===== src/rtl/alu_exec_unit_if.sv =====
// Request/result bundle between the register-read stage, the execute ALU and its consumer.
// The master drives operations in; the slave (the ALU) returns registered results.
interface alu_exec_unit_if #(
    parameter int unsigned WIDTH   = 32,
    parameter int unsigned SHAMT_W = 5
);
    logic               in_valid;
    logic               in_ready;
    logic [3:0]         alu_control;
    logic [WIDTH-1:0]   operand_a;
    logic [WIDTH-1:0]   operand_b;
    logic [SHAMT_W-1:0] shamt;
    logic [WIDTH-1:0]   result;
    logic               zero;
    logic               result_valid;

    modport master (
        output in_valid, alu_control, operand_a, operand_b, shamt,
        input  in_ready, result, zero, result_valid
    );

    modport slave (
        input  in_valid, alu_control, operand_a, operand_b, shamt,
        output in_ready, result, zero, result_valid
    );
endinterface


===== src/rtl/alu_exec_unit.sv =====
// Execute-stage ALU: registered single-cycle ops plus an iterative radix-2 shift-add MUL
// that holds in_ready low for WIDTH cycles while it runs.
module alu_exec_unit #(
    parameter int unsigned WIDTH   = 32,
    parameter int unsigned SHAMT_W = 5
) (
    input logic            clk,
    input logic            rst,
    alu_exec_unit_if.slave bus
);
    typedef enum logic [0:0] {StIdle, StMul} state_e;

    localparam logic [3:0]       OpAnd = 4'd0;
    localparam logic [3:0]       OpOr  = 4'd1;
    localparam logic [3:0]       OpAdd = 4'd2;
    localparam logic [3:0]       OpSll = 4'd3;
    localparam logic [3:0]       OpSrl = 4'd4;
    localparam logic [3:0]       OpSub = 4'd5;
    localparam logic [3:0]       OpMul = 4'd6;
    localparam logic [3:0]       OpSlt = 4'd7;
    localparam logic [3:0]       OpNor = 4'd12;
    localparam logic [SHAMT_W:0] CountInit = (SHAMT_W + 1)'(WIDTH);
    localparam logic [SHAMT_W:0] CountOne  = (SHAMT_W + 1)'(1);

    state_e             state_q, state_d;
    logic [SHAMT_W:0]   count_q, count_d;
    logic [WIDTH-1:0]   mcand_q, mcand_d;
    logic [WIDTH-1:0]   mplier_q, mplier_d;
    logic [WIDTH-1:0]   acc_q, acc_d;
    logic [WIDTH-1:0]   result_q, result_d;
    logic               zero_q, zero_d;
    logic               valid_q, valid_d;
    logic [WIDTH-1:0]   alu_out;
    logic [WIDTH-1:0]   acc_sum;

    always_comb begin
        alu_out = '0;
        case (bus.alu_control)
            OpAnd:   alu_out = bus.operand_a & bus.operand_b;
            OpOr:    alu_out = bus.operand_a | bus.operand_b;
            OpAdd:   alu_out = bus.operand_a + bus.operand_b;
            OpSll:   alu_out = bus.operand_b << bus.shamt;
            OpSrl:   alu_out = bus.operand_b >> bus.shamt;
            OpSub:   alu_out = bus.operand_a - bus.operand_b;
            OpSlt:   alu_out = {{(WIDTH - 1){1'b0}},
                                $signed(bus.operand_a) < $signed(bus.operand_b)};
            OpNor:   alu_out = ~(bus.operand_a | bus.operand_b);
            default: alu_out = '0;
        endcase
    end

    // One partial product per cycle; only the low WIDTH bits of the product survive.
    assign acc_sum = acc_q + (mplier_q[0] ? mcand_q : '0);

    always_comb begin
        state_d  = state_q;
        count_d  = count_q;
        mcand_d  = mcand_q;
        mplier_d = mplier_q;
        acc_d    = acc_q;
        result_d = result_q;
        zero_d   = zero_q;
        valid_d  = 1'b0;
        unique case (state_q)
            StIdle: begin
                if (bus.in_valid) begin
                    if (bus.alu_control == OpMul) begin
                        mcand_d  = bus.operand_a;
                        mplier_d = bus.operand_b;
                        acc_d    = '0;
                        count_d  = CountInit;
                        state_d  = StMul;
                    end else begin
                        result_d = alu_out;
                        zero_d   = (alu_out == '0);
                        valid_d  = 1'b1;
                    end
                end
            end
            StMul: begin
                acc_d    = acc_sum;
                mcand_d  = mcand_q << 1;
                mplier_d = mplier_q >> 1;
                count_d  = count_q - CountOne;
                if (count_q == CountOne) begin
                    result_d = acc_sum;
                    zero_d   = (acc_sum == '0);
                    valid_d  = 1'b1;
                    state_d  = StIdle;
                end
            end
            default: state_d = StIdle;
        endcase
    end

    always_ff @(posedge clk) begin
        if (rst) begin
            state_q  <= StIdle;
            count_q  <= '0;
            mcand_q  <= '0;
            mplier_q <= '0;
            acc_q    <= '0;
            result_q <= '0;
            zero_q   <= 1'b1;
            valid_q  <= 1'b0;
        end else begin
            state_q  <= state_d;
            count_q  <= count_d;
            mcand_q  <= mcand_d;
            mplier_q <= mplier_d;
            acc_q    <= acc_d;
            result_q <= result_d;
            zero_q   <= zero_d;
            valid_q  <= valid_d;
        end
    end

    assign bus.in_ready     = (state_q == StIdle);
    assign bus.result       = result_q;
    assign bus.zero         = zero_q;
    assign bus.result_valid = valid_q;
endmodule


===== src/flat_wrapper.sv =====
// flat-port wrapper written by rule: the top's interface ports become plain ports
module alu_exec_unit_flat 
#(
    parameter int unsigned WIDTH   = 32,
    parameter int unsigned SHAMT_W = 5
)
  (clk, rst, bus_in_valid, bus_alu_control, bus_operand_a, bus_operand_b, bus_shamt, bus_in_ready, bus_result, bus_zero, bus_result_valid);
  alu_exec_unit_if #(.WIDTH(WIDTH), .SHAMT_W(SHAMT_W)) bus_i ();
  input logic clk;
  input logic rst;
  input wire logic [$bits(bus_i.in_valid)-1:0] bus_in_valid;
  input wire logic [$bits(bus_i.alu_control)-1:0] bus_alu_control;
  input wire logic [$bits(bus_i.operand_a)-1:0] bus_operand_a;
  input wire logic [$bits(bus_i.operand_b)-1:0] bus_operand_b;
  input wire logic [$bits(bus_i.shamt)-1:0] bus_shamt;
  output wire logic [$bits(bus_i.in_ready)-1:0] bus_in_ready;
  output wire logic [$bits(bus_i.result)-1:0] bus_result;
  output wire logic [$bits(bus_i.zero)-1:0] bus_zero;
  output wire logic [$bits(bus_i.result_valid)-1:0] bus_result_valid;
  assign bus_i.in_valid = bus_in_valid;
  assign bus_i.alu_control = bus_alu_control;
  assign bus_i.operand_a = bus_operand_a;
  assign bus_i.operand_b = bus_operand_b;
  assign bus_i.shamt = bus_shamt;
  assign bus_in_ready = bus_i.in_ready;
  assign bus_result = bus_i.result;
  assign bus_zero = bus_i.zero;
  assign bus_result_valid = bus_i.result_valid;
  alu_exec_unit #(.WIDTH(WIDTH), .SHAMT_W(SHAMT_W)) u_core (.clk(clk), .rst(rst), .bus(bus_i));
endmodule

===== config.mk =====
export PLATFORM = asap7
export DESIGN_NAME = alu_exec_unit_flat
export DESIGN_NICKNAME = d
export VERILOG_FILES = /design/src/rtl/alu_exec_unit_if.sv /design/src/rtl/alu_exec_unit.sv /design/src/flat_wrapper.sv
export SDC_FILE = /design/constraint.sdc
export NUM_CORES = 1
export LEC_CHECK = 0
export BUFFER_PORTS_ARGS = -buffer_cell BUFx3_ASAP7_75t_R
export CAP_MARGIN = 30
export CORE_MARGIN = 1
export CORE_UTILIZATION = 35
export CORNER = WC
export DETAILED_ROUTE_END_ITERATION = 6
export GPL_TIMING_DRIVEN = 0
export PLACE_DENSITY = 0.56
export SETUP_SLACK_MARGIN = 2.0
export SKIP_LAST_GASP = 1
export SLEW_MARGIN = 10
export SYNTH_ARGS = -nofsm -noshare
export SYNTH_HDL_FRONTEND = slang
export SYNTH_SLANG_ARGS = --single-unit

===== constraint.sdc =====
# times in ps, capacitances in fF
create_clock -name clk -period 1230 [get_ports clk]
set_clock_uncertainty 15 [all_clocks]
set_input_delay 123 -clock clk [delete_from_list [all_inputs] [get_ports clk]]
set_output_delay 123 -clock clk [all_outputs]
set_load 0.5 [all_outputs]

===== asap7_excerpts/config.mk =====
# Excerpt of asap7/config.mk
# A value set with ?= is a default, which the design's own settings replace.
export DONT_USE_CELLS          = *x1p*_ASAP7* *xp*_ASAP7*
export DONT_USE_CELLS          += SDF* ICG*
export PLACE_DENSITY ?= 0.60
export MIN_ROUTING_LAYER       ?= M2
export MIN_CLK_ROUTING_LAYER   ?= M4
export MAX_ROUTING_LAYER       ?= M7

===== asap7_excerpts/tech.lef =====
# Excerpt of asap7/lef/asap7_tech_1x_201209.lef
LAYER M2
  TYPE ROUTING ;
  DIRECTION HORIZONTAL ;
  WIDTH 0.018 ;
  PITCH 0.045 0.036 ;
END M2
LAYER M3
  TYPE ROUTING ;
  DIRECTION VERTICAL ;
  PITCH 0.036 ;
  WIDTH 0.018 ;
END M3
LAYER M4
  TYPE ROUTING ;
  DIRECTION HORIZONTAL ;
  PITCH 0.048 ;
  WIDTH 0.024 ;
END M4
LAYER M5
  TYPE ROUTING ;
  DIRECTION VERTICAL ;
  PITCH 0.048 ;
  WIDTH 0.024 ;
END M5
LAYER M6
  TYPE ROUTING ;
  DIRECTION HORIZONTAL ;
  PITCH 0.064 ;
  WIDTH 0.032 ;
END M6
LAYER M7
  TYPE ROUTING ;
  DIRECTION VERTICAL ;
  PITCH 0.064 ;
  WIDTH 0.032 ;
  TYPE ROUTING ;
  DIRECTION VERTICAL ;
END M7
# Excerpt of asap7/lef/asap7sc7p5t_28_R_1x_220121a.lef
SITE asap7sc7p5t
  CLASS CORE ;
  SIZE 0.054 BY 0.270 ;
END asap7sc7p5t

===== asap7_excerpts/setRC.tcl =====
# Excerpt of asap7/setRC.tcl
# Resistance in kohm and capacitance in fF, per um of wire. Final timing uses extracted values instead.
set_layer_rc -layer M2 -resistance 4.62311E-02 -capacitance 1.84542E-01
set_layer_rc -layer M3 -resistance 3.63251E-02 -capacitance 1.53955E-01
set_layer_rc -layer M4 -resistance 2.03083E-02 -capacitance 1.89434E-01
set_layer_rc -layer M5 -resistance 1.93005E-02 -capacitance 1.71593E-01
set_layer_rc -layer M6 -resistance 1.18619E-02 -capacitance 1.76146E-01
set_layer_rc -layer M7 -resistance 1.25311E-02 -capacitance 1.47030E-01
set_wire_rc -signal -resistance 3.23151E-02 -capacitance 1.73323E-01
set_wire_rc -clock -resistance 5.13971E-02 -capacitance 1.44549E-01

===== asap7_excerpts/cells.lib =====
/* Parts of the Liberty data used for synthesis and timing (excerpt, values as in the source). It
   holds, for a selection of cell families, the type with the most total area after synthesis (run
   1). It also covers part of the worst setup path after layout (run 1). Delay tables are given for
   some arcs of that path. Further tables are examples, with their first few index points only. All
   files have the units and conditions of the first. Everything else is left out. */
/* asap7/lib/NLDM/asap7sc7p5t_AO_RVT_SS_nldm_211120.lib.gz */
library (asap7sc7p5t_AO_RVT_SS_nldm_211120) {
  delay_model : table_lookup;
  capacitive_load_unit (1,ff);
  leakage_power_unit : "1pW";
  time_unit : "1ps";
  voltage_unit : "1V";
  nom_temperature : 100;
  nom_voltage : 0.63;
  operating_conditions (PVT_0P63V_100C) {
    process : 1;
    temperature : 100;
    voltage : 0.63;
  }
  lu_table_template (delay_template_7x7_x1) {
    variable_1 : input_net_transition;
    variable_2 : total_output_net_capacitance;
  }
  cell (AO21x1_ASAP7_75t_R) {
    area : 0.08748;
    leakage_power () {
      value : 1595.57;
    }
    pin (Y) {
      direction : output;
      function : "(A1 * A2) + (B)";
      timing () {
        related_pin : "A2";
        timing_sense : positive_unate;
        timing_type : combinational;
        cell_fall (delay_template_7x7_x1) {
          index_1 ("5, 10, 20, 40, 80, 160, 320");
          index_2 ("0.72, 1.44, 2.88, 5.76, 11.52, 23.04, 46.08");
          values ( \
            "28.6796, 33.2512, 41.1163, 55.5401, 83.5719, 139.281, 250.574", \
            "29.8134, 34.3991, 42.2846, 56.7174, 84.7505, 140.468, 251.76", \
            "32.7014, 37.2763, 45.1823, 59.6192, 87.6683, 143.397, 254.684", \
            "38.4522, 42.9665, 50.8931, 65.2625, 93.3159, 149.058, 260.358", \
            "46.2973, 51.1757, 59.4184, 74.1947, 102.324, 158.032, 269.329", \
            "57.0604, 62.2124, 70.5925, 85.4702, 114.114, 170.025, 281.293", \
            "71.4606, 76.9944, 85.8811, 101.054, 129.435, 185.429, 296.743" \
          );
        }
      }
    }
    pin (A1) {
      direction : input;
      capacitance : 0.514506;
    }
    pin (A2) {
      direction : input;
      capacitance : 0.528252;
    }
    pin (B) {
      direction : input;
      capacitance : 0.529141;
    }
  }
}
/* asap7/lib/NLDM/asap7sc7p5t_OA_RVT_SS_nldm_211120.lib.gz */
library (asap7sc7p5t_OA_RVT_SS_nldm_211120) {
  power_lut_template (power_template_7x7_x1) {
    variable_1 : input_transition_time;
    variable_2 : total_output_net_capacitance;
  }
  cell (OA211x2_ASAP7_75t_R) {
    area : 0.11664;
    leakage_power () {
      value : 2244.72;
    }
    pin (Y) {
      direction : output;
      function : "(A1 * B * C) + (A2 * B * C)";
      internal_power () {
        related_pin : "C";
        when : "(!A1 * A2 * B)";
        rise_power (power_template_7x7_x1) {
          index_1 ("5, 10");
          index_2 ("1.44, 2.88, 5.76");
          values ( \
            "0.144204, 0.147983, 0.153356", \
            "0.143526, 0.147316, 0.152739" \
          );
        }
      }
    }
    pin (A1) {
      direction : input;
      capacitance : 0.452518;
    }
    pin (A2) {
      direction : input;
      capacitance : 0.481403;
    }
    pin (B) {
      direction : input;
      capacitance : 0.364942;
    }
    pin (C) {
      direction : input;
      capacitance : 0.375156;
    }
  }
}
/* asap7/lib/NLDM/asap7sc7p5t_SEQ_RVT_SS_nldm_220123.lib */
library (asap7sc7p5t_SEQ_RVT_SS_nldm_220123) {
  power_lut_template (passive_power_template_7x1) {
    variable_1 : input_transition_time;
  }
  cell (DFFHQNx1_ASAP7_75t_R) {
    area : 0.2916;
    leakage_power () {
      value : 3148.24;
    }
    pin (QN) {
      direction : output;
      function : "IQN";
    }
    pin (CLK) {
      direction : input;
      capacitance : 0.446638;
      internal_power () {
        when : "(!D * !QN)";
        fall_power (passive_power_template_7x1) {
          index_1 ("5, 10");
          values ( \
            "0.451302, 0.449199" \
          );
        }
      }
    }
    pin (D) {
      direction : input;
      capacitance : 0.524726;
    }
    ff (IQN,IQNN) {
      clocked_on : "CLK";
      next_state : "!D";
    }
  }
}
/* asap7/lib/NLDM/asap7sc7p5t_SIMPLE_RVT_SS_nldm_211120.lib.gz */
library (asap7sc7p5t_SIMPLE_RVT_SS_nldm_211120) {
  lu_table_template (delay_template_7x7_x1) {
    variable_1 : input_net_transition;
    variable_2 : total_output_net_capacitance;
  }
  cell (AND5x1_ASAP7_75t_R) {
    area : 0.11664;
    pin (Y) {
      direction : output;
      function : "(A * B * C * D * E)";
      timing () {
        related_pin : "B";
        timing_sense : positive_unate;
        timing_type : combinational;
        cell_rise (delay_template_7x7_x1) {
          index_1 ("5, 10, 20, 40, 80, 160, 320");
          index_2 ("5.76, 11.52, 23.04, 46.08, 92.16, 184.32, 368.64");
          values ( \
            "86.9606, 124.726, 198.652, 345.925, 640.292, 1228.84, 2405.93", \
            "88.1999, 125.965, 199.884, 347.18, 641.585, 1230.28, 2407.16", \
            "90.4153, 128.225, 202.154, 349.451, 643.813, 1232.35, 2409.45", \
            "95.0646, 132.838, 206.76, 354.065, 648.433, 1236.99, 2414.08", \
            "103.938, 141.73, 215.678, 362.981, 657.349, 1245.95, 2423", \
            "117.373, 155.711, 229.891, 377.103, 671.527, 1260.03, 2437.13", \
            "136.775, 175.277, 249.866, 397.602, 691.962, 1280.66, 2457.47" \
          );
        }
      }
    }
    pin (A) {
      direction : input;
      capacitance : 0.481024;
    }
    pin (B) {
      direction : input;
      capacitance : 0.433086;
    }
    pin (C) {
      direction : input;
      capacitance : 0.431762;
    }
    pin (D) {
      direction : input;
      capacitance : 0.431474;
    }
    pin (E) {
      direction : input;
      capacitance : 0.469494;
    }
  }
}

* Yosys cells after proc, flatten, opt, wreduce, memory -nomap -nowiden
Index checks and enable logic that the tools add are counted.
** Storage, ports and cells
- Word-level logic and storage cells :: 67
- Input port bits :: 76
- Bits in registers :: 137
- Output and inout bits :: 35
** Cells by class
- Shift-type cells :: 2
- Bitwise logic cells :: 4
- Eq/ne operators :: 13
- Mux-type cells :: 30
- Add/sub/neg operators :: 4
- Order comparisons :: 1
- Reduce and logical (&&, ||, !) cells :: 5
** Operator list (number)
- 2-to-1 mux 32 bit :: 10
- one-hot mux 32 bit (2 select lines) :: 4
- one-hot mux 32 bit (8 select lines) :: 1
- adder 32 bit :: 2
- zero test 32 bit :: 2
- bitwise AND 32 bit :: 1
- less-than comparator 32 bit :: 1
- NOT 32 bit :: 1
- OR 32 bit :: 1
- left shift 32 x 5 -> 32 bit :: 1
- right shift 32 x 5 -> 32 bit :: 1
- subtractor 32 bit :: 1
- equality test 4 x 3 -> 1 bit (second input constant) :: 4
- 2-to-1 mux 6 bit :: 2
- one-hot mux 6 bit (2 select lines) :: 1
- 2-to-1 mux 1 bit :: 9
- equality test 4 x 2 -> 1 bit (second input constant) :: 2
- equality test 6 x 1 -> 1 bit (second input constant) :: 1
- inequality test 2 bit (second input constant) :: 3
- one-hot mux 1 bit (2 select lines) :: 3
- subtractor 6 x 1 -> 6 bit (second input constant) :: 1
- equality test 4 x 1 -> 1 bit (second input constant) :: 1
- equality test 4 bit (second input constant) :: 1
- zero test 4 bit :: 1
- other kinds (4) :: 4

* Logic depth before layout (Yosys ltp)
Gate-level depths: netlist (run 1).
- Depth after elaboration :: 7
- Mapped depth :: 21

* Worst setup path after synthesis (run 1)
No wires, ideal clock.
- Path kind :: reg-to-reg
- Start point :: register u_core.mplier_q[0]
- End point :: register u_core.zero_q, in the netlist u_core.bus.zero
- Setup time :: 28.6 ps
- Path slack :: 162.9 ps
- Stages on the path, launching flop included :: 21
- Period minus slack after synthesis :: 1067.1 ps
- Arrival :: 1023.6 ps
- Cell sequence :: DFFHQNx1 -> BUFx4f -> BUFx3 -> BUFx3 -> BUFx3 -> BUFx2 -> BUFx2 -> OR2x2 -> FAx1 -> INVx1 -> OR3x1 -> OAI22x1 -> OR3x1 -> AND5x1 -> AND4x1 -> AND4x1 -> AND5x1 -> AND5x1 -> AND4x1 -> AO31x2 -> AO31x2
** Between the ends
- Cells in the longest elaborated chain, start to end :: 5
** Ends and longest elaborated chain
- start, declared :: line alu_exec_unit.sv:28 : logic [WIDTH-1:0] mplier_q, mplier_d;
- start signal, assigned :: line alu_exec_unit.sv:110 : mplier_q <= mplier_d;
- 2-to-1 mux 32 bit :: line alu_exec_unit.sv:53 : assign acc_sum = acc_q + (mplier_q[0] ? mcand_q : '0);
- adder 32 bit :: line alu_exec_unit.sv:53
- zero test 32 bit :: line alu_exec_unit.sv:87 : zero_d = (acc_sum == '0);
- 2-to-1 mux 1 bit :: line alu_exec_unit.sv:85 : if (count_q == CountOne) begin
- one-hot mux 1 bit (2 select lines) :: line alu_exec_unit.sv:64 : unique case (state_q)
- end signal, assigned :: line alu_exec_unit.sv:113 : zero_q <= zero_d;
- end, declared :: line alu_exec_unit.sv:31 : logic zero_q, zero_d;
Every way passes these cells. The select of a mux whose other input is x is not followed.
A chain may end at the register's enable or synchronous reset.

* Worst setup path after layout (run 1)
Same ends and word-level chain as after synthesis.

* Use of the excerpt's cells after synthesis (run 1)
** Instances and area
- DFFHQNx1 :: number 137, area 39.949 µm²
- OA211x2 :: number 217, area 25.311 µm²
- AO21x1 :: number 246, area 21.520 µm²
- AND5x1 :: number 19, area 2.216 µm²
- other types (48) :: number 2022, area 212.154 µm²
- all cells :: number 2641, area 301.150 µm²

* Cell delays on the worst setup path of the routed design (run 1)
Extracted parasitics: loads include the wires, and delays are computed at the effective capacitance, not at the whole load.
** Launch
- Path kind :: reg-to-reg
- Clock arrival at the launching flip-flop :: 114.9 ps
** Arcs
- DFFHQNx1 :: timing arc CLK->QN, transitions rise->fall, wire delay to the input 0.0 ps, input transition 18.0 ps, load 3.27 fF, arc delay 97.5 ps, output arrival 212.3 ps
- BUFx4f :: timing arc A->Y, transitions fall->fall, wire delay to the input 0.4 ps, input transition 59.4 ps, load 10.07 fF, arc delay 52.3 ps, output arrival 265.1 ps
- BUFx3 :: timing arc A->Y, transitions fall->fall, wire delay to the input 1.2 ps, input transition 37.3 ps, load 9.88 fF, arc delay 51.7 ps, output arrival 318.0 ps
- BUFx3 :: timing arc A->Y, transitions fall->fall, wire delay to the input 0.4 ps, input transition 42.5 ps, load 9.46 fF, arc delay 51.4 ps, output arrival 369.8 ps
- BUFx3 :: timing arc A->Y, transitions fall->fall, wire delay to the input 4.6 ps, input transition 44.4 ps, load 31.66 fF, arc delay 81.8 ps, output arrival 456.2 ps
- OR2x2 :: timing arc B->Y, transitions fall->fall, wire delay to the input 16.7 ps, input transition 134.2 ps, load 1.44 fF, arc delay 63.8 ps, output arrival 536.7 ps
- FAx1 :: timing arc CI->CON, transitions fall->rise, wire delay to the input 0.1 ps, input transition 21.7 ps, load 3.46 fF, arc delay 67.9 ps, output arrival 604.7 ps
- INVx1 :: timing arc A->Y, transitions rise->fall, wire delay to the input 0.5 ps, input transition 130.7 ps, load 1.74 fF, arc delay 42.7 ps, output arrival 647.8 ps
- OR3x1 :: timing arc C->Y, transitions fall->fall, wire delay to the input 0.1 ps, input transition 47.6 ps, load 1.80 fF, arc delay 58.8 ps, output arrival 706.7 ps
- OA22x2 :: timing arc A2->Y, transitions fall->fall, wire delay to the input 0.1 ps, input transition 30.4 ps, load 1.29 fF, arc delay 44.3 ps, output arrival 751.2 ps
- AO21x1 :: timing arc A2->Y, transitions fall->fall, wire delay to the input 0.1 ps, input transition 17.7 ps, load 2.78 fF, arc delay 43.8 ps, output arrival 795.0 ps
- AOI211x1 :: timing arc A2->Y, transitions fall->rise, wire delay to the input 0.4 ps, input transition 36.2 ps, load 4.74 fF, arc delay 64.1 ps, output arrival 859.5 ps
- NOR3x1 :: timing arc C->Y, transitions rise->fall, wire delay to the input 1.5 ps, input transition 120.2 ps, load 1.38 fF, arc delay 53.8 ps, output arrival 914.8 ps
- XNOR2x2 :: timing arc A->Y, transitions fall->rise, wire delay to the input 0.2 ps, input transition 50.7 ps, load 1.41 fF, arc delay 53.5 ps, output arrival 968.5 ps
- AND5x1 :: timing arc B->Y, transitions rise->rise, wire delay to the input 0.1 ps, input transition 19.7 ps, load 1.31 fF, arc delay 61.1 ps, output arrival 1029.7 ps
- AND5x1 :: timing arc E->Y, transitions rise->rise, wire delay to the input 0.3 ps, input transition 32.8 ps, load 1.36 fF, arc delay 68.0 ps, output arrival 1098.0 ps
- AND4x1 :: timing arc D->Y, transitions rise->rise, wire delay to the input 0.3 ps, input transition 33.5 ps, load 1.51 fF, arc delay 55.6 ps, output arrival 1153.9 ps
- AO31x2 :: timing arc A3->Y, transitions rise->rise, wire delay to the input 0.3 ps, input transition 34.0 ps, load 1.44 fF, arc delay 36.5 ps, output arrival 1190.7 ps
- AO31x2 :: timing arc B->Y, transitions rise->rise, wire delay to the input 0.2 ps, input transition 20.3 ps, load 0.75 fF, arc delay 34.7 ps, output arrival 1225.6 ps
** At the end point
- Arrival :: 1225.7 ps
- Required time :: 1305.1 ps
- Path slack :: 79.4 ps

==> impl_metrics.toml, run 1 <==
[cells_and_area]
antenna_cells = 0
synthToLayoutAreaGrowth_pct = 6.79
drive_gt1_share_pct = 45.6
design_area_sq_um = 322
final_core_util_pct = 37.7
num-nets-final = 2795

[pwr]
p_leak_nw = 3950
power.share.switching_pct = 33.9
power_frac_seq_pct = 26.1
p_per_area_mw_per_mm2 = 1360
combPwrFrac_pct = 40.2
ir_drop_v = 0.00105
power_frac_clock_pct = 33.8
switching_power_mw = 0.148
p_int_mw = 0.284

[route]
first_pass_iters = 6
drc_errors = 0
routed_wl_um = 11500
vias = 28780
vias_per_cell = 9.59
ant_nets = 0
drt-initial-drc-count = 790
wl_per_cell_um = 3.82

[placed_design]
dpl.hpwl_um = 9400
gp_congestion = 0.705
place_ws_ps = -6.73
placed_area_sq_um = 314
port_buffers = 58

[critical_path]
crit_type = "register to register"
cp.required_ps = 1305
critPathMaxStageDelay_ps = 97
cp_top_family = "simple AND/OR/NAND/NOR gates"
start_kind = "register"
path_cells = "BUFx4f, BUFx3, BUFx3, BUFx3, OR2x2, FAx1, INVx1, OR3x1, OA22x2, AO21x1, AOI211x1, NOR3x1, XNOR2x2, AND5x1, AND5x1, AND4x1, AO31x2, AO31x2"
cp_num_buf_inv = 5
crit_top_cell = "BUFx3"
arrival_ps = 1226
endpoint_kind = "register"
slowest_stage = "DFFHQNx1"
crit_fanout = 28

[cts]
cts_tree = "done"
clkSinkCount = 137
cts-root-buf = "BUFx8"
clk_path_buf_depth = 2
path_clk_slew_ps = 19
ctsResizeCount = 0
postCtsSetupBuffers = 0
clock_latency_ps = 117
holdBufCountCts = 0
h-tree-depth = 4
cts-buffers-inserted = 17

[floorplan]
start_util_pct = 35.3
core_sq_um = 853
std_cell_rows = 108
fp.dieH_um = 31.3
die_w_um = 31.3
ioPinCount = 111
die_area_sq_um = 982

[timing]
fmax_ghz = 0.869
maxSlewHeadroom_pct = 44.8
final_max_slew_viol_count = 0
fin_crit_ps = 1151
postLayoutSetupSlackWorst_ps = 79.4
setup_viol = 0
tns_ps = 0
rsz0062_at_grt = "false"
worst_pin_slew_ps = 177
fin_crit_sh_pct = 93.5
hold_violations = 0

[grt]
grt_usage_pct = 13.6
grt.m3_usage_pct = 28.5
grt_overflow_total = 0
use_m4_pct = 3.19
busiest_layer = "M2"
first_global_vias = 24142
grt_first_pass_wirelength_um = 15900
use_m2_pct = 30.1
grt_max_degree = 20

[logic_synthesis]
yosys_warnings = 1
ys_types = 52
synth.avg_cell_area_sq_um = 0.114
async_reset_ff_share_pct = 0
ys.flop_type = "DFFHQNx1"
ys_seq_area_share_pct = 13.3
synthCells = 2641
synth_area_sq_um = 301
ys_seq_elements = 137
syn-num-nets = 2720

[run]
maxCapViolations = 0

[min_path]
worstHoldPathType = "register to register"

[outcome]
status = "complete, no violations"
-- routing by layer --
metal | vias up | routed length [um]
M2 | 15998 | 3960
M1 | 9779 | -
M4 | 364 | 1330
M3 | 2635 | 5600
M6 | 0 | 7
M5 | 4 | 560
M7 | - | 0
-- registers in the layout, indices dropped and copies added (netlist names) --
name	cells
u_core.mplier_q	32
u_core.bus.zero	1
u_core.count_q	6
u_core.mcand_q	32
u_core.bus.result	32
u_core.bus.result_valid	1
u_core.acc_q	32
u_core.state_q	1
-- cells in the mapped netlist, types with 94 or more instances --
| cell type | count | area (sq um) |
|---|---|---|
| OR3x1 | 103 | 9.01 |
| NAND2x1 | 148 | 12.9 |
| NOR2x1 | 123 | 10.8 |
| AND2x2 | 133 | 11.6 |
| OR2x2 | 101 | 8.84 |
| AOI211x1 | 103 | 18.0 |
| INVx1 | 189 | 8.27 |
| DFFHQNx1 | 137 | 39.9 |
| OA211x2 | 217 | 25.3 |
| XNOR2x2 | 94 | 15.1 |
| AO21x1 | 246 | 21.5 |
| BUFx2 | 213 | 15.5 |
| OA21x2 | 142 | 14.5 |
-- worst register-to-register path, stage by stage, from the launching register on --
cell and delay (ps):
DFFHQNx1 97, BUFx4f 53, BUFx3 53, BUFx3 52
BUFx3 86, OR2x2 80, FAx1 68, INVx1 43
OR3x1 59, OA22x2 44, AO21x1 44, AOI211x1 65
NOR3x1 55, XNOR2x2 54, AND5x1 61, AND5x1 68
AND4x1 56, AO31x2 37, AO31x2 35
-- per-stage QoR --
step           power (mW)  cells  hold slack [ps]
2_1_floorplan       0.253   2641             66.9
5_1_grt             0.444   3000             64.4
4_1_cts             0.433   3001             61.8
3_5_place_dp        0.288   2970             69.0
3_3_place_gp        0.288   2970             69.6
6_report            0.436   3000             61.6
-- cell type report --
type | count | area [sq um]
fill | 4145 | 532
multi-input combinational | 2042 | 231
sequential | 137 | 39.9
buffer | 269 | 21.9
inverter | 191 | 8.38
tap | 271 | 7.90
clock buffer | 25 | 7.06
timing repair buffer | 58 | 5.07
clock inverter | 7 | 0.569
-- layout by cell type, fill, tap and decap left out, drive strengths merged, types with 15 or more instances in the layout --
cell type,instances
AND3,75
OA22,21
AO22,19
NAND2,148
DFFHQN,137
OR2,101
OR3,103
OA21,142
AOI21,67
OAI21,45
AOI221,24
XOR2,38
AND2,133
AO21,246
OR5,22
AO32,15
OA211,217
INV,198
NOR2,124
AND4,34
OR4,39
AND5,20
BUF,352
AOI211,103
AO221,31
XNOR2,101
MAJ,86
-- kinds of logic after synthesis --
| kind of cell | share of synthesized area [%] |
|---|---|
| AOI/OAI and AO/OA | 40.3 |
| and+or+nand+nor | 24.9 |
| buffers and inverters | 10.1 |
| xor gates and xnor gates | 7.44 |
| DFF | 13.3 |
| adders and majority gates | 3.95 |
-- power groups by stage --
stage / registers [mW] / logic [mW] / clock network (mW)
final: 0.114 / 0.175 / 0.147
after global routing: 0.114 / 0.179 / 0.151
after CTS: 0.114 / 0.172 / 0.147
after detailed placement: 0.116 / 0.171 / 0
after global placement: 0.117 / 0.171 / 0
after floorplan: 0.116 / 0.137 / 0
-- final timing paths --
kind	depth (start not counted)	to	startpoint	slack [ps]
worst max-delay path	18	u_core.bus.zero$_SDFFE_PP1P_	u_core.mplier_q[0]$_SDFFE_PP0P_	79
worst min-delay path	1	u_core.mplier_q[19]$_SDFFE_PP0P_	u_core.mplier_q[20]$_SDFFE_PP0P_	62
worst max register to register	18	u_core.bus.zero$_SDFFE_PP1P_	u_core.mplier_q[0]$_SDFFE_PP0P_	79
worst min register to register	1	u_core.mplier_q[19]$_SDFFE_PP0P_	u_core.mplier_q[20]$_SDFFE_PP0P_	62
Power figures use the tool's default switching activity.
==> run 2, diff against run 1 <==
--- a/config.mk
+++ b/config.mk
@@ -12,7 +12,6 @@
 export CORNER = WC
 export DETAILED_ROUTE_END_ITERATION = 6
 export GPL_TIMING_DRIVEN = 0
-export PLACE_DENSITY = 0.56
 export SETUP_SLACK_MARGIN = 2.0
 export SKIP_LAST_GASP = 1
 export SLEW_MARGIN = 10
==> run 2 against run 1 <==
Effect of this change:
- largest cell class unchanged
- critical path depth is the same
- worst setup slack improved by 9.1 ps
- power grew 3.3%
- sequential cell count unchanged
- combinational power hardly changed
- clock power rose by 10%
- design area is 0.27% higher
- register-to-register slack better by 9 ps
==> impl_metrics.toml, run 2 (synthesis gave the netlist of run 1 again) <==
[outcome]
status = "complete, no violations"

[cells_and_area]
synthToLayoutAreaGrowth_pct = 7.08
drive_gt1_share_pct = 45.6
antenna_cells = 0
nFillCells = 4170
final_common_cell = "AO21x1"
num-nets-final = 2795
final_cell_mix = "246 x AO21x1, 217 x OA211x2, 212 x BUFx2"
instances_no_fill = 3000

[cts]
clk_path_buf_depth = 2
postCtsSetupBuffers = 0
h-tree-depth = 4
cts-root-buf = "BUFx8"
cts_tree = "done"
path_clk_slew_ps = 19
cts-buffers-inserted = 17
holdBufCountCts = 0
clkSinkCount = 137
clock_latency_ps = 117
ctsResizeCount = 0

[placed_design]
dp.cells = 2970
dpl.hpwl_um = 9200
gp_congestion = 0.705
port_buffers = 58

[critical_path]
endpoint_kind = "register"
crit_fanout = 28
arrival_ps = 1217
crit_type = "register to register"
crit_start = "u_core.mplier_q[0]$_SDFFE_PP0P_"
cp.required_ps = 1306
worstReg2RegStart = "u_core.mplier_q[0]$_SDFFE_PP0P_"
start_kind = "register"

[floorplan]
die_w_um = 31.3
std_cell_rows = 108
die_area_sq_um = 982
ioPinCount = 111
fp.dieH_um = 31.3
core_sq_um = 853
start_util_pct = 35.3

[pwr]
ir_drop_v = 0.00104
total_power_mw = 0.451
p_leak_nw = 3970
p_per_area_mw_per_mm2 = 1400

[route]
drc_errors = 0
routed-wl-m3_um = 5330
m4_length_um = 1530
routed_wl_um = 11200
drt-m2-wl_um = 3720
vias = 28758
wl_per_cell_um = 3.72
highest_layer = "M6"
ant_nets = 0
first_pass_iters = 6
vias_per_cell = 9.59
drt-initial-drc-count = 704

[timing]
fin_crit_sh_pct = 92.8
rsz0062_at_grt = "false"
hold_violations = 0
fmax_ghz = 0.876
final_max_slew_viol_count = 0
fin_crit_ps = 1141
setup_viol = 0
worst_pin_slew_ps = 181
maxSlewHeadroom_pct = 43.6

[min_path]
worstHoldPathType = "primary input to register"
min_from = "bus_operand_a[0]"

[grt]
grt_overflow_total = 0
grt_max_degree = 20
grt_usage_pct = 13.2
first_global_vias = 24245
grt_first_pass_wirelength_um = 15500

[run]
maxCapViolations = 0
-- run 2: cell types whose count changed in the layout (fill, tap and decap cells not counted) --
cell	previous run	this run
BUFx10	3	4
BUFx24	2	4
BUFx2	213	212
INVx5	2	1
BUFx4f	4	5
INVx3	5	3
-- run 2: cell type report --
class                      instances  area (sq um)  area share, %
multi-input combinational       2042           231           71.6
clock buffer                      28          8.18           2.54
buffer                           269          21.9           6.80
inverter                         191          8.38           2.60
sequential                       137          39.9           12.4
timing repair buffer              58          5.07           1.57
clock inverter                     4         0.321         0.0995
tap                              271          7.90           2.45
-- run 2: layer usage --
metal	GRT usage, %	vias to the layer above
M4	3.97	419
M2	29.0	15712
M3	27.2	2844
M6	0	0
M7	0	-
M1	-	9777
M5	3.98	6
-- run 2: per-stage QoR --
stage / worst slack (ps) / TNS [ps] / hold slack [ps] / cell area, sq um / utilization, %
after CTS: 31.4 / 0 / 63.2 / 323 / 37.8
after global routing: 56.3 / 0 / 62.8 / 322 / 37.8
after detailed placement: -5.33 / -5.33 / 69.6 / 314 / 36.8
final: 88.5 / 0 / 64.2 / 322 / 37.8
after floorplan: 163 / 0 / 66.9 / 301 / -
after global placement: -7.27 / -7.27 / 69.2 / 314 / 36.8
-- run 2: repair_timing --
item                                    in CTS  in global routing
endpoints found under the setup margin       1                  1
pin swaps                                    0                  0
endpoints found under the hold margin        0                  0
-- run 2: final timing paths --
kind,endpoint,slack [ps],cells after the start
max reg2reg,u_core.bus.zero$_SDFFE_PP1P_,89,18
min,u_core.mcand_q[0]$_SDFFE_PP0P_,64,3
min reg2reg,u_core.mplier_q[20]$_SDFFE_PP0P_,65,1
max,u_core.bus.zero$_SDFFE_PP1P_,89,18
-- run 2: worst max-delay path, stage by stage (launching register included) --
cell and delay (ps):
DFFHQNx1 97, BUFx4f 51, BUFx3 51, BUFx3 51, BUFx3 86, OR2x2 62, FAx1 67, INVx1 44
OR3x1 59, OAI22x1 32, OR3x1 31, AND5x1 80, AND4x1 60, AND4x1 49, AND5x1 66, AND5x1 67
AND4x1 56, AO31x2 38, AO31x2 36
-- run 2: power breakdown --
group / internal [mW] / switching (mW)
Combinational: 0.0762 / 0.0950
Sequential: 0.110 / 0.00296
Clock: 0.113 / 0.0491
Total: 0.300 / 0.147
==> run 3, diff against run 2 <==
--- a/config.mk
+++ b/config.mk
@@ -7,7 +7,7 @@
 export LEC_CHECK = 0
 export BUFFER_PORTS_ARGS = -buffer_cell BUFx3_ASAP7_75t_R
 export CAP_MARGIN = 30
-export CORE_MARGIN = 1
+export CORE_MARGIN = 0.75
 export CORE_UTILIZATION = 35
 export CORNER = WC
 export DETAILED_ROUTE_END_ITERATION = 6
==> run 3 against run 2 <==
Effect of this change:
- sequential power hardly changed
- register-to-register slack about the same
- die area shrank 3.2%
- count of clock-buffer cells in the layout decreased by 3
- routed wire length shrank 0.51%
- sequential share of layout area barely moved
- combinational power hardly changed
- largest cell class unchanged
- largest power group unchanged
==> impl_metrics.toml, run 3 (synthesis gave the netlist of run 1 again) <==
[outcome]
status = "complete, no violations"

[timing]
final_max_slew_viol_count = 0
hold_violations = 0
maxSlewHeadroom_pct = 44.6
fin_crit_ps = 1142
fmax_ghz = 0.875
fin_crit_sh_pct = 92.9
rsz0062_at_grt = "false"
setup_viol = 0
worst_pin_slew_ps = 177

[route]
drc_errors = 0
routed_wl_um = 11100
routed-wl-m3_um = 5320
vias_per_cell = 9.46
ant_nets = 0
drt-initial-drc-count = 711
drt-m2-wl_um = 3870
vias = 28368
first_pass_iters = 5
m4_length_um = 1460
wl_per_cell_um = 3.70

[critical_path]
slowest_stage = "DFFHQNx1"
crit_fanout = 28
start_kind = "register"
endpoint_kind = "register"
path_cells = "BUFx4f, BUFx3, BUFx3, BUFx3, OR2x2, FAx1, INVx1, OR3x1, OA22x2, AO21x1, AOI211x1, NOR3x1, XNOR2x2, AND5x1, AND5x1, AND4x1, AO31x2, AO31x2"
crit_type = "register to register"
critPathMaxStageDelay_ps = 96
crit_start = "u_core.mplier_q[0]$_SDFFE_PP0P_"
cp_num_buf_inv = 5
cp_top_family = "simple AND/OR/NAND/NOR gates"
worstReg2RegStart = "u_core.mplier_q[0]$_SDFFE_PP0P_"
cp.required_ps = 1307
arrival_ps = 1220
crit_top_cell = "BUFx3"

[grt]
busiest_layer = "M2"
grt.m3_usage_pct = 27.4
use_m4_pct = 3.37
grt_max_degree = 20
grt_overflow_total = 0
grt_usage_pct = 13.4
grt_first_pass_wirelength_um = 15400
first_global_vias = 23375
use_m2_pct = 30.7

[floorplan]
die_area_sq_um = 951
ioPinCount = 111
die_w_um = 30.8
std_cell_rows = 108
fp.dieH_um = 30.8
start_util_pct = 35.2
core_sq_um = 855

[cells_and_area]
num-nets-final = 2795
final_cell_mix = "246 x AO21x1, 217 x OA211x2, 211 x BUFx2"
drive_gt1_share_pct = 45.6
final_common_cell = "AO21x1"
antenna_cells = 0
final_core_util_pct = 37.8
design_area_sq_um = 323
synthToLayoutAreaGrowth_pct = 7.24
instances_no_fill = 2999

[cts]
ctsResizeCount = 0
cts-root-buf = "BUFx8"
cts-buffers-inserted = 17
postCtsSetupBuffers = 0
path_clk_slew_ps = 20
cts_tree = "done"
holdBufCountCts = 0
clock_latency_ps = 116
h-tree-depth = 4
clk_path_buf_depth = 2
clkSinkCount = 137

[placed_design]
placed_area_sq_um = 314
gp_congestion = 0.697
dp.cells = 2970
dpl.hpwl_um = 9110
port_buffers = 58

[pwr]
total_power_mw = 0.453
p_per_area_mw_per_mm2 = 1400
p_leak_nw = 3970
ir_drop_v = 0.00119

[min_path]
min_from = "u_core.mplier_q[30]$_SDFFE_PP0P_"
worstHoldPathType = "register to register"

[run]
maxCapViolations = 0
[run 3: changes by cell type in the layout (fill, tap and decap cells not counted), sizes merged]
| cell | previous run | this run |
|---|---|---|
| BUF | 355 | 352 |
| CKINVDC | 0 | 2 |
[run 3: cell type report]
| cell class | instances | area, sq um |
|---|---|---|
| Clock inverter | 6 | 1.04 |
| Timing Repair Buffer | 58 | 5.07 |
| Multi-Input combinational cell | 2042 | 231 |
| Clock buffer | 25 | 7.93 |
| Inverter | 191 | 8.38 |
| Buffer | 269 | 21.9 |
| Tap cell | 271 | 7.90 |
| Fill cell | 4494 | 532 |
| Sequential cell | 137 | 39.9 |
[run 3: path summary, 6_finish.rpt]
| check | endpoint | slack [ps] | cells after the start |
|---|---|---|---|
| min | u_core.mplier_q[29]$_SDFFE_PP0P_ | 64 | 1 |
| max | u_core.bus.zero$_SDFFE_PP1P_ | 88 | 18 |
| max reg2reg | u_core.bus.zero$_SDFFE_PP1P_ | 88 | 18 |
| min reg2reg | u_core.mplier_q[29]$_SDFFE_PP0P_ | 64 | 1 |
[run 3: per-layer routing]
metal  part of all wire [%]  up-vias
M1                        -     9778
M2                       35    15699
M3                       48     2585
M4                       13      296
M5                      4.1        8
M6                    0.054        2
M7                        0        -
[run 3: repair_timing]
item / 4_1_cts / 5_1_grt
gates cloned: 0 / 0
endpoints found under the hold margin: 0 / 0
endpoints found under the setup margin: 1 / 1
[run 3: through the flow]
stage	hold slack [ps]	TNS [ps]	worst slack, ps
2_1_floorplan	66.9	0	163
3_3_place_gp	69.0	-13.0	-13.0
3_5_place_dp	70.2	-7.67	-7.67
4_1_cts	60.9	0	30.1
5_1_grt	61.5	0	55.1
6_report	64.0	0	87.6
[run 3: power breakdown]
part / internal, mW / total (mW) / switching, mW
logic: 0.0762 / 0.174 / 0.0948
clock network: 0.112 / 0.165 / 0.0529
registers: 0.110 / 0.113 / 0.00258
total: 0.299 / 0.453 / 0.150
